File: config.mk
export PLATFORM = asap7
export DESIGN_NAME = membus_loader
export DESIGN_NICKNAME = d
export VERILOG_FILES = /design/src/rtl/membus_loader_pkg.sv /design/src/rtl/loader_shift32.sv /design/src/rtl/membus_loader.sv
export SDC_FILE = /design/constraint.sdc
export NUM_CORES = 1
export LEC_CHECK = 0
export BUFFER_PORTS_ARGS = -buffer_cell BUFx2_ASAP7_75t_R
export CORE_ASPECT_RATIO = 1.5
export CORE_MARGIN = 1.5
export CORE_UTILIZATION = 44
export CORNER = WC
export DETAILED_ROUTE_END_ITERATION = 8
export GPL_ROUTABILITY_DRIVEN = 0
export SLEW_MARGIN = 20
export SYNTH_ARGS = -nofsm -noshare
export SYNTH_HDL_FRONTEND = slang
export SYNTH_HIERARCHICAL = 1
export SYNTH_MINIMUM_KEEP_SIZE = 0
export SYNTH_SLANG_ARGS = --single-unit
export TNS_END_PERCENT = 100
File: constraint.sdc
# times in ps, capacitances in fF
create_clock -name clk -period 857 [get_ports clk]
set_clock_uncertainty 10 [all_clocks]
set_input_delay 128.55 -clock clk [delete_from_list [all_inputs] [get_ports clk]]
set_output_delay 128.55 -clock clk [all_outputs]
set_load 10 [all_outputs]
File: src/rtl/membus_loader_pkg.sv
// Shared types and byte constants for the MemBus loader.
package membus_loader_pkg;

    typedef enum logic [3:0] {
        S_IDLE,
        S_ADDR,
        S_LEN,
        S_WDATA,
        S_WREQ,
        S_WWAIT,
        S_RREQ,
        S_RWAIT,
        S_RSEND,
        S_STATUS
    } loader_state_e;

    localparam logic [7:0] CMD_WRITE = 8'h57;
    localparam logic [7:0] CMD_READ  = 8'h52;
    localparam logic [7:0] ST_ACK    = 8'h06;
    localparam logic [7:0] ST_NAK    = 8'h15;

    function automatic logic [7:0] status_byte(input logic err);
        return err ? ST_NAK : ST_ACK;
    endfunction

endpackage

File: src/rtl/loader_shift32.sv
// Little-endian byte shifter: bytes enter at the top and leave from the bottom,
// so four shifts assemble a LE word and repeated shifts walk a word out LSB first.
module loader_shift32 #(
    parameter int W = 32
) (
    input  logic         clk,
    input  logic         reset,
    input  logic         load,
    input  logic [W-1:0] load_word,
    input  logic         shift,
    input  logic [7:0]   byte_in,
    output logic [W-1:0] shifted
);

    logic [W-1:0] word;

    generate
        if (W == 8) begin : g_narrow
            assign shifted = byte_in;
        end else begin : g_wide
            assign shifted = {byte_in, word[W-1:8]};
        end
    endgenerate

    always_ff @(posedge clk) begin
        if (reset) begin
            word <= '0;
        end else if (load) begin
            word <= load_word;
        end else if (shift) begin
            word <= shifted;
        end
    end

endmodule

File: src/rtl/membus_loader.sv
// Byte-stream driven MemBus initiator: block write/read commands from the host,
// read data and a status byte returned on the output stream.
//
// state    | meaning
// ---------+-----------------------------------------------------------
// IDLE     | waiting for a command byte
// ADDR     | collecting 4 LE address bytes
// LEN      | collecting 4 LE word-count bytes
// WDATA    | collecting DATA_BYTES LE bytes of one write word
// WREQ     | write request held until req_ready
// WWAIT    | waiting for write response or timeout
// RREQ     | read request held until req_ready
// RWAIT    | waiting for read response or timeout
// RSEND    | streaming the latched read word out LSB first
// STATUS   | presenting ACK/NAK until out_ready
module membus_loader
    import membus_loader_pkg::*;
#(
    parameter int ADDR_WIDTH     = 32,
    parameter int DATA_WIDTH     = 32,
    parameter int TIMEOUT_CYCLES = 1024
) (
    input  logic                  clk,
    input  logic                  reset,
    input  logic                  in_valid,
    input  logic [7:0]            in_data,
    output logic                  in_ready,
    output logic                  out_valid,
    output logic [7:0]            out_data,
    input  logic                  out_ready,
    input  logic                  req_ready,
    output logic                  req_valid,
    output logic [ADDR_WIDTH-1:0] req_addr,
    output logic                  req_wen,
    output logic [DATA_WIDTH-1:0] req_wdata,
    input  logic                  resp_valid,
    input  logic [ADDR_WIDTH-1:0] resp_addr,
    input  logic                  resp_error,
    input  logic [DATA_WIDTH-1:0] resp_rdata,
    output logic                  busy
);

    localparam int DATA_BYTES = DATA_WIDTH / 8;
    localparam int BC_W       = $clog2(DATA_BYTES + 4);
    localparam int TW         = $clog2(TIMEOUT_CYCLES + 1);

    loader_state_e         state;
    logic                  cmd_write;
    logic [BC_W-1:0]       byte_cnt;
    logic [31:0]           remaining;
    logic [ADDR_WIDTH-1:0] addr_q;
    logic                  err;
    logic [TW-1:0]         tmo;

    logic                  in_fire, out_fire, req_fire, wait_done, err_next;
    logic [31:0]           rem_dec;
    logic [ADDR_WIDTH-1:0] addr_inc;
    logic [31:0]           a_shifted;
    logic [DATA_WIDTH-1:0] d_shifted, d_load_word;
    logic                  a_shift, d_load, d_shift;
    logic [7:0]            d_byte_in;
    logic                  unused_resp_addr;

    assign unused_resp_addr = ^resp_addr;

    assign in_ready  = (state == S_IDLE) || (state == S_ADDR) || (state == S_LEN) || (state == S_WDATA);
    assign busy      = (state != S_IDLE);
    assign in_fire   = in_valid && in_ready;
    assign out_fire  = out_valid && out_ready;
    assign req_fire  = req_valid && req_ready;
    // A response on the terminal-count cycle wins over the timeout.
    assign wait_done = resp_valid || (tmo == '0);
    assign err_next  = err || (resp_valid ? resp_error : 1'b1);
    assign rem_dec   = remaining - 32'd1;
    assign addr_inc  = addr_q + ADDR_WIDTH'(DATA_BYTES);

    assign a_shift     = in_fire && ((state == S_ADDR) || (state == S_LEN));
    assign d_load      = (state == S_RWAIT) && wait_done;
    assign d_load_word = resp_valid ? resp_rdata : '0;
    assign d_shift     = (in_fire && (state == S_WDATA)) || (out_fire && (state == S_RSEND));
    assign d_byte_in   = (state == S_WDATA) ? in_data : 8'h00;

    loader_shift32 #(.W(32)) u_hdr (
        .clk       (clk),
        .reset     (reset),
        .load      (1'b0),
        .load_word (32'h0),
        .shift     (a_shift),
        .byte_in   (in_data),
        .shifted   (a_shifted)
    );

    loader_shift32 #(.W(DATA_WIDTH)) u_data (
        .clk       (clk),
        .reset     (reset),
        .load      (d_load),
        .load_word (d_load_word),
        .shift     (d_shift),
        .byte_in   (d_byte_in),
        .shifted   (d_shifted)
    );

    always_ff @(posedge clk) begin
        if (reset) begin
            state     <= S_IDLE;
            cmd_write <= 1'b0;
            byte_cnt  <= '0;
            remaining <= '0;
            addr_q    <= '0;
            err       <= 1'b0;
            tmo       <= '0;
            out_valid <= 1'b0;
            out_data  <= 8'h00;
            req_valid <= 1'b0;
            req_addr  <= '0;
            req_wen   <= 1'b0;
            req_wdata <= '0;
        end else begin
            case (state)
                S_IDLE: if (in_fire) begin
                    byte_cnt <= '0;
                    if (in_data == CMD_WRITE || in_data == CMD_READ) begin
                        cmd_write <= (in_data == CMD_WRITE);
                        state     <= S_ADDR;
                    end else begin
                        out_data  <= ST_NAK;
                        out_valid <= 1'b1;
                        state     <= S_STATUS;
                    end
                end
                S_ADDR: if (in_fire) begin
                    if (byte_cnt == BC_W'(3)) begin
                        addr_q   <= ADDR_WIDTH'(a_shifted);
                        byte_cnt <= '0;
                        state    <= S_LEN;
                    end else begin
                        byte_cnt <= byte_cnt + 1'b1;
                    end
                end
                S_LEN: if (in_fire) begin
                    if (byte_cnt == BC_W'(3)) begin
                        byte_cnt  <= '0;
                        remaining <= a_shifted;
                        if (a_shifted == 32'd0) begin
                            out_data  <= status_byte(err);
                            out_valid <= 1'b1;
                            state     <= S_STATUS;
                        end else if (cmd_write) begin
                            state <= S_WDATA;
                        end else begin
                            req_valid <= 1'b1;
                            req_wen   <= 1'b0;
                            req_addr  <= addr_q;
                            state     <= S_RREQ;
                        end
                    end else begin
                        byte_cnt <= byte_cnt + 1'b1;
                    end
                end
                S_WDATA: if (in_fire) begin
                    if (byte_cnt == BC_W'(DATA_BYTES - 1)) begin
                        byte_cnt  <= '0;
                        req_valid <= 1'b1;
                        req_wen   <= 1'b1;
                        req_addr  <= addr_q;
                        req_wdata <= d_shifted;
                        state     <= S_WREQ;
                    end else begin
                        byte_cnt <= byte_cnt + 1'b1;
                    end
                end
                S_WREQ, S_RREQ: if (req_fire) begin
                    req_valid <= 1'b0;
                    tmo       <= TW'(TIMEOUT_CYCLES - 1);
                    state     <= (state == S_WREQ) ? S_WWAIT : S_RWAIT;
                end
                S_WWAIT: begin
                    if (wait_done) begin
                        err       <= err_next;
                        addr_q    <= addr_inc;
                        remaining <= rem_dec;
                        if (rem_dec != 32'd0) begin
                            state <= S_WDATA;
                        end else begin
                            out_data  <= status_byte(err_next);
                            out_valid <= 1'b1;
                            state     <= S_STATUS;
                        end
                    end else begin
                        tmo <= tmo - 1'b1;
                    end
                end
                S_RWAIT: begin
                    if (wait_done) begin
                        err       <= err_next;
                        addr_q    <= addr_inc;
                        remaining <= rem_dec;
                        byte_cnt  <= '0;
                        out_data  <= resp_valid ? resp_rdata[7:0] : 8'h00;
                        out_valid <= 1'b1;
                        state     <= S_RSEND;
                    end else begin
                        tmo <= tmo - 1'b1;
                    end
                end
                S_RSEND: if (out_fire) begin
                    if (byte_cnt == BC_W'(DATA_BYTES - 1)) begin
                        byte_cnt <= '0;
                        if (remaining != 32'd0) begin
                            out_valid <= 1'b0;
                            req_valid <= 1'b1;
                            req_wen   <= 1'b0;
                            req_addr  <= addr_q;
                            state     <= S_RREQ;
                        end else begin
                            out_data <= status_byte(err);
                            state    <= S_STATUS;
                        end
                    end else begin
                        out_data <= d_shifted[7:0];
                        byte_cnt <= byte_cnt + 1'b1;
                    end
                end
                S_STATUS: if (out_fire) begin
                    out_valid <= 1'b0;
                    err       <= 1'b0;
                    state     <= S_IDLE;
                end
                default: state <= S_IDLE;
            endcase
        end
    end

endmodule

==> Word-level counts from Yosys, hierarchy flattened <==
Cells that the tools add are included.
{ "op_classes": {"muxes": 96, "n_reduce_logical": 46, "n_addsub": 4, "eq_ne": 35} }
{ "ops": {"columns": ["op", "count"], "rows": [
  ["2-to-1 mux 32 bit", 16],
  ["one-hot mux 32 bit (2 select lines)", 2],
  ["2-to-1 mux 8 bit", 13],
  ["one-hot mux 32 bit (3 select lines)", 1],
  ["2-to-1 mux 4 bit", 17],
  ["nonzero test 32 bit", 2],
  ["one-hot mux 8 bit (5 select lines)", 1],
  ["one-hot mux 4 bit (9 select lines)", 1],
  ["adder 32 x 3 -> 32 bit, second input constant", 1],
  ["logical NOT 32 bit", 1],
  ["subtractor 32 x 1 -> 32 bit, second input constant", 1],
  ["2-to-1 mux 1 bit", 28],
  ["!= test 2 bit, second input constant", 14],
  ["AND reduction 13 bit", 2],
  ["2-to-1 mux 11 bit", 2],
  ["one-hot mux 11 bit (2 select lines)", 1],
  ["AND reduction 11 bit", 2],
  ["2-to-1 mux 3 bit", 6],
  ["equality test 4 x 3 -> 1 bit, second input constant", 4],
  ["equality test 8 x 7 -> 1 bit, second input constant", 2],
  ["!= test 2 x 1 -> 1 bit, second input constant", 8],
  ["one-hot mux 3 bit (4 select lines)", 1],
  ["AND reduction 3 bit", 4],
  ["nonzero test 4 bit", 3],
  ["26 further kinds", 48]
]} }
{ "word_totals": {"out_inout_bits": 77, "word_cells": 196, "input_bits": 79, "reg_bits": 223} }

==> Depth between registers and ports, before layout <==
Gate-level depths: netlist of the first run.
{ "depth": {"ltp_word": 9, "mapped_depth": 13, "depth_no_buf": 10} }

==> Hierarchy <==
Netlist of the first run, hierarchy kept.
{ "modules_own_cells": {"columns": ["mod", "area_each_um2", "instances", "seq_area_each_um2", "cells_per_inst"], "rows": [
  ["membus_loader", 144.459, 1, 46.364, 1228],
  ["loader_shift32", 20.252, 2, 6.998, 175]
]} }

==> Least setup slack after synthesis of the first run <==
Ideal clock, no wire load.
{ "synth_timing": {"path_kind": "register to register", "start": "register state[2]", "end": "register out_data[0]", "setup_ps": 29.8, "path_stages_with_launch": 13, "n_path_buf": 2, "synth_period_minus_slack_ps": 701.7, "arrival_time_ps": 661.9, "required_time_ps": 817.2, "slack_ps": 155.3, "path_cell_list": "DFFHQNx1 > BUFx2 > NAND2x1 > INVx1 > AND3x1 > INVx1 > OAI22x1 > OR4x1 > NOR2x1 > OA211x2 > BUFx2 > OA211x2 > AOI211x1"} }
{ "synth_between": {"elab_chain_cells": 7, "elab_cells_between_ends": 24, "cone_classes": "eq/ne (16); mux (1); reduce/logical (7)"} }
{ "synth_lines": {"columns": ["element", "line_no", "rtl"], "rows": [
  ["start, declared", "membus_loader.sv:47", "loader_state_e state;"],
  ["start signal, assigned", "membus_loader.sv:175", "state <= (state == S_WREQ) ? S_WWAIT : S_RWAIT;"],
  ["equality test 4 x 1 -> 1 bit or logical NOT 4 bit (tied branches)", "membus_loader.sv:66", "assign in_ready = (state == S_IDLE) || (state == S_ADDR) || (state == S_LEN) || (state == S_WDATA);"],
  ["logical OR 1 bit (2 in series)", "membus_loader.sv:66", null],
  ["logical OR 1 bit (*)", "membus_loader.sv:66", null],
  ["via in_ready", "membus_loader.sv:27", "output logic in_ready,"],
  ["logical AND 1 bit (*)", "membus_loader.sv:68", "assign in_fire = in_valid && in_ready;"],
  ["!= test 2 bit (no source line)", null, null],
  ["AND reduction 11 bit (no source line) (*)", null, null],
  ["end signal, assigned", "membus_loader.sv:145", "out_data <= status_byte(err);"],
  ["end signal, assigned", "membus_loader.sv:185", "out_data <= status_byte(err_next);"],
  ["end signal, assigned", "membus_loader.sv:199", "out_data <= resp_valid ? resp_rdata[7:0] : 8'h00;"],
  ["end, declared", "membus_loader.sv:29", "output logic [7:0] out_data,"]
]} }
Mark *: on every way through the listed nets, which the timed path passes. The rest lies on a longest branch.
A chain may end at the register's enable or synchronous reset.

==> Final worst setup path of the first run <==
{ "layout_timing": {"start": "register remaining[0]", "end": "register out_data[1]"} }
{ "layout_between": {"elab_chain_cells": 4, "elab_cells_between_ends": 6, "cone_classes": "add/sub (1); eq/ne (2); reduce/logical (3)"} }
{ "layout_lines": {"columns": ["element", "line_no", "rtl"], "rows": [
  ["start, declared", "membus_loader.sv:50", "logic [31:0] remaining;"],
  ["start signal, assigned", "membus_loader.sv:143", "remaining <= a_shifted;"],
  ["start signal, assigned", "membus_loader.sv:181", "remaining <= rem_dec;"],
  ["start signal, assigned", "membus_loader.sv:197", "remaining <= rem_dec;"],
  ["subtractor 32 x 1 -> 32 bit", "membus_loader.sv:74", "assign rem_dec = remaining - 32'd1;"],
  ["nonzero test 32 bit", "membus_loader.sv:182", "if (rem_dec != 32'd0) begin"],
  ["!= test 2 bit (no source line)", null, null],
  ["AND reduction 11 bit (no source line) (*)", null, null],
  ["end signal, assigned", "membus_loader.sv:185", null],
  ["end signal, assigned", "membus_loader.sv:199", null],
  ["end signal, assigned", "membus_loader.sv:216", "out_data <= status_byte(err);"]
]} }
Mark *: on every way between the ends. The rest lies on a longest branch, timed or not.

==> metrics list, run 1 <==
- Gr ovfl total: 0
- On the critical path the largest part of the delay comes from simple AND/OR/NAND/NOR gates.
- Timing analysis after detailed placement gives a worst setup slack of 110 ps.
- Hold WS: 64.1 ps
- Slew headroom: 0.321
- In this run the clock root is driven by a BUFx8_ASAP7_75t_R.
- Worst Tran Pin Value: 217 ps
- Bufs and invs on worst path: 0
- The analysis attributes to net switching a power of 418 uW.
- CTS saw 207 sinks.
- Master of the slowest instance on the critical path: DFFHQNx1_ASAP7_75t_R
* # Max-Cap Violations: 0
- For the worst-skew pair, the clock arrives at the later sink with an insertion delay of 116 ps.
- Synthesized area per cell: 0.117 um^2
- The finished layout holds 1739 standard cells, fillers aside.
- Internal power comes to 622 uW.
- Worst setup slack after layout: 93.8 ps
* Final hold violations: 0
- For this design the top-level I/O count stands at 156.
* Die height: 28.1 um
- Post-route minimum period: 763 ps
- Of the total power, the share spent switching nets is 0.401.
* Hold Buf Count CTS: 0
* Worst Hold Class: in2reg
- During placement, the flow inserted port buffers numbering 123.
- The floorplan step set the die width to 19.7 um.
* Maximum root-to-sink buffer count: 3
* Proportion of power drawn by flip-flops and latches: 0.302
- The flow ran to the end, and the final reports show no timing, DRC or antenna violations.
- Signal routing reaches up to M5.
* Routed len/inst: 2.46 um
* Global-route total usage across every layer: 0.0896
- In this run the static leakage power is 2610 nW.
- Maximum fanout count along the critical path: 14
- Area of combinational cells with multiple inputs: 98.3 um^2
* Number of fill cells: 2170
* Starting Density: 0.446
- Summing all flip-flop and latch instances after layout gives 60.4 um^2.
- The number of antenna diodes in the final layout is 0.
- Routed via count: 13100
- Number of standard cells after synthesis: 1577
* CTS H-tree lvls: 1
* Violation count after the first detailed-routing iteration: 362
- Maximum number of pins on one net before global-route repair: 93
- VDD sags by at most 3.87 mV.
* Post-CTS setup-driven buffer insertion count: 0
* Clock slew at the register clock pins of the worst setup and hold paths: 26 ps
* CTS tree: built
- Summing every instance area after synthesis gives 185 um^2.
- In this run, post-CTS repair resized a total of 0 instances.
* WL M4: 263 um
- Final-report setup violation count: 0
* Area of the placeable core: 414 um^2
- Vias in the first global route: 11900
- After legalization and detailed placement, the total HPWL measured 3000 um.
* Mean number of vias per cell: 7.55
* Cts bufs inserted: 13
- Highest Clock Rate: 1310 MHz
* Number of warnings printed during yosys synthesis: 34
- Fraction of layout instances using a drive strength above 1: 0.313
* Max Slew Vio Count: 0
- For the worst setup path, the data required time is 930 ps.
* P per Cell Area: 5440 nW/um^2
- Row generation in the floorplan step produced 92 rows.
- Number of nets with antenna violations after routing: 0
- The first global-routing pass estimated 6500 um of wire.
- In the final timing run, aggregate negative setup slack is 0 ps.
- Of the available clock period, the critical path in the final layout requires 0.891.
- CP Data Arrival Time: 836 ps
- Total iterations of the first detailed-routing run: 4
- Total routed wire length on the M2 layer: 1670 um
* Wire length on M3: 2260 um
- Of the total power, the clock network draws 0.166.
- In this design, the stage delay of the slowest critical-path cell is 115 ps.
- Critical path, cell by cell: AND5x1 > AND3x1 > AND5x1 > XOR2x2 > AND4x1 > AND4x1 > OAI21x1 > AOI211x1
- The setup path with the least slack is of type reg2reg.
- The number of placed instances, taps included, is 1709.
- Fin nets: 1629
- Total length of routed wires: 4270 um
* RSZ-0062 raised after global routing: false
- For this run, design rule violations remaining after detail routing come to 0.
* Startpoint kind of the worst setup timing path: flop
* P&R area growth vs syn: 3.58%
* Die Outline Area: 555 um^2
- Combinational group share of total power: 0.532
* Element type at the critical path end: flop
* Final Total Pwr: 1.04 mW
-- power groups by stage --
| stage | logic [mW] | clock network [mW] | registers (mW) |
|---|---|---|---|
| after CTS | 0.549 | 0.175 | 0.315 |
| after global placement | 0.545 | 0 | 0.322 |
| after global routing | 0.580 | 0.182 | 0.316 |
| after floorplan | 0.514 | 0 | 0.317 |
| after detailed placement | 0.547 | 0 | 0.323 |
| final | 0.555 | 0.173 | 0.314 |
-- layout make-up --
type | instances | share of cell area
clock buffers | 20 | 0.0261
repair buffers | 157 | 0.0697
inverters | 182 | 0.0419
tie cells | 25 | 0.00571
multi-input cells | 964 | 0.513
flip-flops and latches | 207 | 0.315
well taps | 184 | 0.0280
-- through the flow --
step,instance area (um^2),util
after floorplan,186,-
after global placement,184,0.444
after detailed placement,184,0.445
after CTS,189,0.457
after global routing,192,0.462
final,192,0.462
-- final timing paths --
| path | slack (ps) | cells past startpoint | to | from |
|---|---|---|---|---|
| worst min-delay path | 64 | 2 | addr_q[30] | reset |
| worst max register to register | 94 | 8 | out_data[1] | remaining[0] |
| worst min register to register | 70 | 1 | tmo[10] | tmo[10] |
| worst max-delay path | 94 | 8 | out_data[1] | remaining[0] |
-- worst register-to-register path, delay by kind of cell, from the launching register on --
| family | cells | stage delay, ps |
|---|---|---|
| xor gates and xnor gates | 1 | 47 |
| AOI/OAI and AO/OA | 2 | 112 |
| and+or+nand+nor | 5 | 448 |
| DFF | 1 | 115 |
-- placed cells by master (no fill, tap or decap), types with 9 or more instances in the layout --
cell type             instances
AND2x2_ASAP7_75t_R           86
AND2x4_ASAP7_75t_R           14
AND3x1_ASAP7_75t_R           80
AND4x1_ASAP7_75t_R           26
AND5x1_ASAP7_75t_R           18
AO21x1_ASAP7_75t_R          167
AO221x1_ASAP7_75t_R          12
AO22x1_ASAP7_75t_R            9
AO32x1_ASAP7_75t_R           10
AOI211x1_ASAP7_75t_R         21
AOI21x1_ASAP7_75t_R          28
BUFx16f_ASAP7_75t_R          12
BUFx2_ASAP7_75t_R           133
DFFHQNx1_ASAP7_75t_R        207
INVx1_ASAP7_75t_R           179
NAND2x1_ASAP7_75t_R         101
NOR2x1_ASAP7_75t_R           77
OA211x2_ASAP7_75t_R         118
OA21x2_ASAP7_75t_R           41
OAI21x1_ASAP7_75t_R          28
OAI22x1_ASAP7_75t_R          10
OR2x2_ASAP7_75t_R            21
OR3x1_ASAP7_75t_R            40
OR4x1_ASAP7_75t_R            20
TIELOx1_ASAP7_75t_R          25
XOR2x2_ASAP7_75t_R           16
-- flip-flops by register name (all words and copies together) (netlist names) --
| signal | cells |
|---|---|
| u_hdr/word | 24 |
| cmd_write | 1 |
| req_wen | 1 |
| req_valid | 1 |
| byte_cnt | 3 |
| req_wdata | 32 |
| tmo | 11 |
| state | 4 |
| u_data/word | 24 |
| out_data | 8 |
| remaining | 32 |
| req_addr | 32 |
| err | 1 |
| out_valid | 1 |
| addr_q | 32 |
-- layer usage --
layer  track usage  vias up
M1               -     5196
M2           0.202     7268
M3           0.200      596
M4          0.0136       76
M5          0.0144        0
M6               0        0
M7               0        -
No activity file was read; power rests on OpenSTA's default activity.
==> run 2: changes to the inputs <==
- ABC_AREA: default -> 1
- TNS_END_PERCENT: 100 -> default
==> metrics list, run 2 <==
* Most numerous cell in the Yosys netlist: INVx1_ASAP7_75t_R
* Most common cell after layout, fill and taps aside: INVx1_ASAP7_75t_R
- The startpoint identified for the worst hold timing path is in_data[3].
- Based on the critical path, the design can be clocked at up to 1370 MHz.
- Static power due to leakage: 2780 nW
* Fraction of the yosys area taken by sequential cells: 0.291
- Proportion of power drawn by flip-flops and latches: 0.190
- Post-placement worst setup slack: 138 ps
* Mean number of vias per cell: 7.02
* P per Cell Area: 8120 nW/um^2
- The worst hold path was traced through 3 stages.
- Highest-count cells in the layout ignoring fill and taps: INVx1_ASAP7_75t_R (253), DFFHQNx1_ASAP7_75t_R (207), NAND2x1_ASAP7_75t_R (187), AOI21x1_ASAP7_75t_R (187), BUFx2_ASAP7_75t_R (136)
- Area share of the largest cell type after synthesis: 0.291
- Worst Path Class, Setup: reg2reg
- Of the total power, the share spent switching nets is 0.487.
* Internal: 907 uW
* Leading cell types by count after synthesis: INVx1_ASAP7_75t_R (256), DFFHQNx1_ASAP7_75t_R (207), AOI21x1_ASAP7_75t_R (187), NAND2x1_ASAP7_75t_R (187), AND2x2_ASAP7_75t_R (126)
- IO Count: 156
- Slew headroom: 0.238
* Area of the placeable core: 467 um^2
* Synthesized area per cell: 0.115 um^2
* CTS H-tree lvls: 1
- Clock sink count: 207
* Gr ovfl total: 0
- For this run, design rule violations remaining after detail routing come to 0.
- Buffers inserted to repair hold after CTS numbered 0.
- Final core occ: 0.467
- Number of warnings printed during yosys synthesis: 34
* Die Wd: 20.7 um
- Detailed placement finished with a half-perimeter wire length of 3500 um.
- Worst Hold Class: in2reg
* P&R area growth vs syn: 5.35%
- Max Slew Vio Count: 0
- Worst Path Required: 947 ps
- Post-route minimum period: 730 ps
* Flop2flop setup slack: 127 ps
- After layout, the worst setup slack is 127 ps.
- Vias in the first global route: 13400
- The hold violation count in the final report was 0.
- For this block, the routed nets add up to 4720 um of wire.
- In this run the power spent charging and discharging nets is 864 uW.
- After the first detailed-routing iteration, the DRC count stood at 234.
* # Max-Cap Violations: 0
- Once detail routing completed, the nets flagged for antenna violations numbered 0.
* Routed via count: 14300
* Post-CTS setup-driven buffer insertion count: 0
- Clock slew at the register clock pins of the worst setup and hold paths: 24 ps
* Outcome: completed
* Hold WS: 55.5 ps
- After detailed routing, the average wire length per cell comes to 2.31 um.
* Startpoint kind of the worst setup timing path: flop
* Combinational group share of total power: 0.698
* Final-report setup violation count: 0
* Quantity of I/O buffers inserted on ports: 123
- Post-synth ARST share: 0
* Critical Path Source: tmo[1]
- Startpoint of the most critical register-to-register path: tmo[1]
- FP Rows: 98
- The clock passes through at most 3 buffers.
- Capture instance of the worst register-to-register path: remaining[4]
- The signal on the critical path passes through AND3x1 > AND3x4 > NAND2x2 > NOR3x1 > NAND2x1 > NOR2x1 > AOI21x1 > NAND2x2 > AND3x1 > BUFx2 > OR2x2 > AOI21x1.
- Worst Tran Pin Value: 244 ps
- Portion of total power attributed to the clock network: 0.112
- Final worst-path cycle share: 0.852
* Fraction of layout instances using a drive strength above 1: 0.276
- The multi-input combinational cells in the finished layout cover a total of 122 um^2.
* Total iterations of the first detailed-routing run: 4
* Synth unique cells: 38
- The die covers 613 um^2.
* Number of cells traversed by the worst register-to-register path: 12
* Clock Tree Root: BUFx8_ASAP7_75t_R
- Register bit total from synthesis: 207
- The worst hold path terminates at u_hdr/word[27].
- The largest individual stage delay along the critical path comes from the cell BUFx2_ASAP7_75t_R.
- CP Data Arrival Time: 820 ps
* Starting Density: 0.444
- The final layout contains 1915 nets.
- The first global-routing pass estimated 7270 um of wire.
- Skew-Pair Late Insertion Delay: 121 ps
- STA classifies the critical path endpoint as a flop.
- Setup repair after global routing left no endpoint under its margin.
* PostCTS Resize Cnt: 0
* Number of standard cells after synthesis: 1808
- Cts bufs inserted: 14
- Main synth FF type: DFFHQNx1_ASAP7_75t_R
- The worst-case IR drop observed on VDD is 4.37 mV.
- Maximum number of pins on one net before global-route repair: 57
- Along the worst path, the maximum fanout reaches 23.
- Largest stage delay on the critical path: 111 ps
- Antenna diodes: 0
- Cell area after synthesis: 207 um^2
- Setup TNS Final: 0 ps
* Global-route total usage across every layer: 0.0914
- TritonCTS built the clock tree.
- Area of all sequential standard cells: 60.4 um^2
- In the post-synthesis netlist, the biggest area contributors are DFFHQNx1_ASAP7_75t_R (29%), AOI21x1_ASAP7_75t_R (11%), NAND2x1_ASAP7_75t_R (7.9%).
* Number of fill cells: 2527
- DFFHQNx1_ASAP7_75t_R takes more of the synthesized area than any other cell.
- Die height: 29.6 um
run 2: cell count changes in the layout (fill, tap and decap cells not counted), sizes merged, moves of 29 or more:
| cell | previous run | this run |
|---|---|---|
| AND2 | 100 | 129 |
| AO21 | 168 | 75 |
| AOI21 | 28 | 187 |
| INV | 182 | 263 |
| NAND2 | 101 | 197 |
| NOR2 | 77 | 121 |
| OA21 | 41 | 84 |
| OA211 | 118 | 34 |
| OAI21 | 28 | 76 |
| OR3 | 40 | 91 |
run 2: layer usage:
layer / vias to the layer above / track usage / wire [um]
M7: - / 0.000639 / 3
M3: 537 / 0.214 / 2600
M4: 89 / 0.0141 / 262
M6: 2 / 0 / 0
M2: 7881 / 0.190 / 1730
M5: 2 / 0.0192 / 123
M1: 5807 / - / -
run 2: logic make-up (layout without fill, tap and decap cells):
group           Yosys count  after routing  synth area share
buf+inv                 417            429             0.118
xor+xnor                 43             43            0.0333
simple gates            668            668             0.306
other cells               1             25          0.000211
flops                   207            207             0.291
compound gates          472            472             0.251
run 2: power groups by stage:
stage,logic [mW],clock network (mW),registers [mW]
after floorplan,1.12,0,0.339
after global placement,1.23,0,0.344
after detailed placement,1.24,0,0.345
after CTS,1.24,0.203,0.337
after global routing,1.30,0.210,0.339
final,1.24,0.199,0.336
run 2: worst max-delay path by stage:
stage | endpoint | slack (ps)
finish | remaining[4] | 127
global route | remaining[4] | 101
CTS | remaining[4] | 122
detailed placement | remaining[4] | 138
global placement | remaining[4] | 147
floorplan | out_data[0] | 221
run 2: final cells by class:
cell class              instances  area share
multi-input cells            1183       0.561
flip-flops and latches        207       0.276
inverters                     263      0.0538
repair buffers                142      0.0487
clock buffers                  23      0.0276
well taps                     196      0.0262
tie cells                      25     0.00501
clock inverters                 1     0.00147
run 2: stage by stage:
stage | instance area [um^2] | cells | power [mW]
detailed placement | 212 | 2016 | 1.58
CTS | 218 | 2040 | 1.78
finish | 218 | 2040 | 1.77
global route | 218 | 2040 | 1.84
floorplan | 208 | 1832 | 1.46
global placement | 212 | 2016 | 1.58
run 2: worst max-delay path: cells and delay by family, from the launching register on:
| kind | cells | cell delay (ps) |
|---|---|---|
| buffers and inverters | 1 | 111 |
| and+or+nand+nor | 9 | 429 |
| AOI/OAI and AO/OA | 2 | 48 |
| DFF | 1 | 101 |
==> run 3: changes to the inputs <==
- PLACE_DENSITY: default -> 0.71
==> metrics list, run 3 (same netlist as run 2, synthesis figures left out) <==
- The die covers 613 um^2.
- The finished cells cover 217 um^2.
- Post-Place Cells: 2017
* Cts bufs inserted: 13
* Maximum root-to-sink buffer count: 3
* Hold path depth: 3
- The hold violation count in the final report came to 0.
- For this design, the sink count on the clock tree is 207.
- Quantity of I/O buffers inserted on ports: 123
* Area of the placeable core: 467 um^2
- The worst setup path is captured at a flop.
- Post-route minimum period: 725 ps
* Worst Tran Pin Value: 219 ps
- Relative to the synthesized area, the layout overhead comes to 4.84%.
* Worst Path Required: 951 ps
- P per Cell Area: 7980 nW/um^2
* CTS tree: built
- The analysis attributes to cell leakage a power of 2760 nW.
- In the final timing run, aggregate negative setup slack is 0 ps.
- Across the VDD grid, the largest voltage drop is 4.22 mV.
- Leaving out fill and tap cells, the most frequent cell in the layout is INVx1_ASAP7_75t_R.
- Post-CTS setup-driven buffer insertion count: 0
* Startpoint kind of the worst setup timing path: flop
- Wire length of the first global-routing pass: 7010 um
- Max Slew Vio Count: 0
- CTS H-tree lvls: 1
- Across every metal layer, demand over resource in global routing totals 0.0865.
- In this run the worst hold path is classified as in2reg.
- The routed layout has 14500 vias.
- Maximum number of pins on one net before global-route repair: 56
- Vias in the first global route: 13500
- In the final layout, the share of cells above drive strength 1 is 0.276.
* Switching share of power: 0.496
- Final Total Pwr: 1.73 mW
- For this run, the detailed router's first-pass iteration total came to 6.
- Gr ovfl total: 0
- Final core occ: 0.465
- RSZ-0062 raised after global routing: false
- Based on the critical path, the design can be clocked at up to 1380 MHz.
- Slew headroom: 0.314
- Combinational group share of total power: 0.712
* Mean number of vias per cell: 7.09
- Starting Density: 0.444
- Leaving out fill and tap cells, the most frequent cells in the layout are INVx1_ASAP7_75t_R (253), DFFHQNx1_ASAP7_75t_R (207), NAND2x1_ASAP7_75t_R (187), AOI21x1_ASAP7_75t_R (187), BUFx2_ASAP7_75t_R (139).
- Die height: 29.6 um
- Summing all placed instances gives a cell area of 213 um^2.
* Final std cells w/o fill: 2039
- Of the available clock period, the critical path in the final layout requires 0.846.
- For this design, the CTS-stage hold fixing added 0 buffers.
- Skew-Pair Late Insertion Delay: 119 ps
- Dividing the detail-routed wire length by the instance count gives 2.20 um.
* Fin nets: 1915
- The filler cells instantiated in the layout total 2381.
* FP Rows: 98
* Post-detailed-route DRC marker count: 0
- The analysis attributes to net switching a power of 860 uW.
- Internal: 871 uW
- For the worst flop-to-flop path, the logic depth is 12.
* Number of nets with antenna violations after routing: 0
- In this run the count of I/O pins placed on the die edge is 156.
* Maximum fanout count along the critical path: 24
- Portion of total power attributed to the clock network: 0.094
- PostCTS Resize Cnt: 0
- After the first detailed-routing iteration, the DRC count stood at 284.
* Total length of routed wires: 4480 um
- Outcome: completed
* Final-report setup violation count: 0
- Die Wd: 20.7 um
* CP Data Arrival Time: 819 ps
- After clock tree synthesis, the clock-pin slew on the worst setup and hold paths is 25 ps.
- The repair_antennas step left the layout with diodes totalling 0.
- # Max-Cap Violations: 0
- The critical path is of the reg2reg type.
- Post-detailed-placement half-perimeter wirelength: 3380 um
* Clock Tree Root: BUFx8_ASAP7_75t_R
- Of the total power, registers draw 0.194.
## run 3: final timing paths
| kind | slack [ps] | end | from |
|---|---|---|---|
| hold reg to reg | 69 | tmo[7] | tmo[7] |
| setup reg to reg | 132 | remaining[16] | tmo[1] |
| hold / removal | 56 | u_hdr/word[29] | in_data[5] |
| setup / recovery | 132 | remaining[16] | tmo[1] |
## run 3: metrics by stage
step                hold WS, ps  setup slack (ps)
floorplan                  65.6               221
global placement           67.8               149
detailed placement         69.3               146
CTS                        51.7               138
global route               51.3               112
finish                     55.9               132
## run 3: power by group through the flow
stage | registers [mW] | logic, mW | clock network (mW)
5_1_grt | 0.339 | 1.29 | 0.171
3_3_place_gp | 0.344 | 1.22 | 0
4_1_cts | 0.337 | 1.24 | 0.164
2_1_floorplan | 0.339 | 1.12 | 0
3_5_place_dp | 0.345 | 1.23 | 0
6_report | 0.336 | 1.24 | 0.163
## run 3: layout make-up
class	instances	area (um^2)	area share
tie	25	1.09	0.00503
multi-input combinational	1183	122	0.563
clock buffer	19	4.21	0.0194
sequential	207	60.4	0.278
clock inverter	3	0.569	0.00262
timing repair buffer	143	11.2	0.0514
inverter	263	11.7	0.0540
tap	196	5.72	0.0263
## run 3: critical path: stages (launching register included)
cell and delay, ps:
DFFHQNx1_ASAP7_75t_R 102, AND3x1_ASAP7_75t_R 69, AND3x4_ASAP7_75t_R 52, NAND2x2_ASAP7_75t_R 22, NOR3x1_ASAP7_75t_R 37, NAND2x1_ASAP7_75t_R 35
NOR2x1_ASAP7_75t_R 32, AOI21x1_ASAP7_75t_R 33, NAND2x2_ASAP7_75t_R 51, AND3x1_ASAP7_75t_R 67, BUFx2_ASAP7_75t_R 112, OR2x2_ASAP7_75t_R 65
AOI21x1_ASAP7_75t_R 14
## run 3: routing by layer
metal	global-route usage	vias up	wire [um]
M3	0.205	622	2460
M7	0	-	0
M6	0	0	0
M4	0.0103	80	291
M2	0.181	7953	1610
M5	0.0180	0	109
M1	-	5806	-
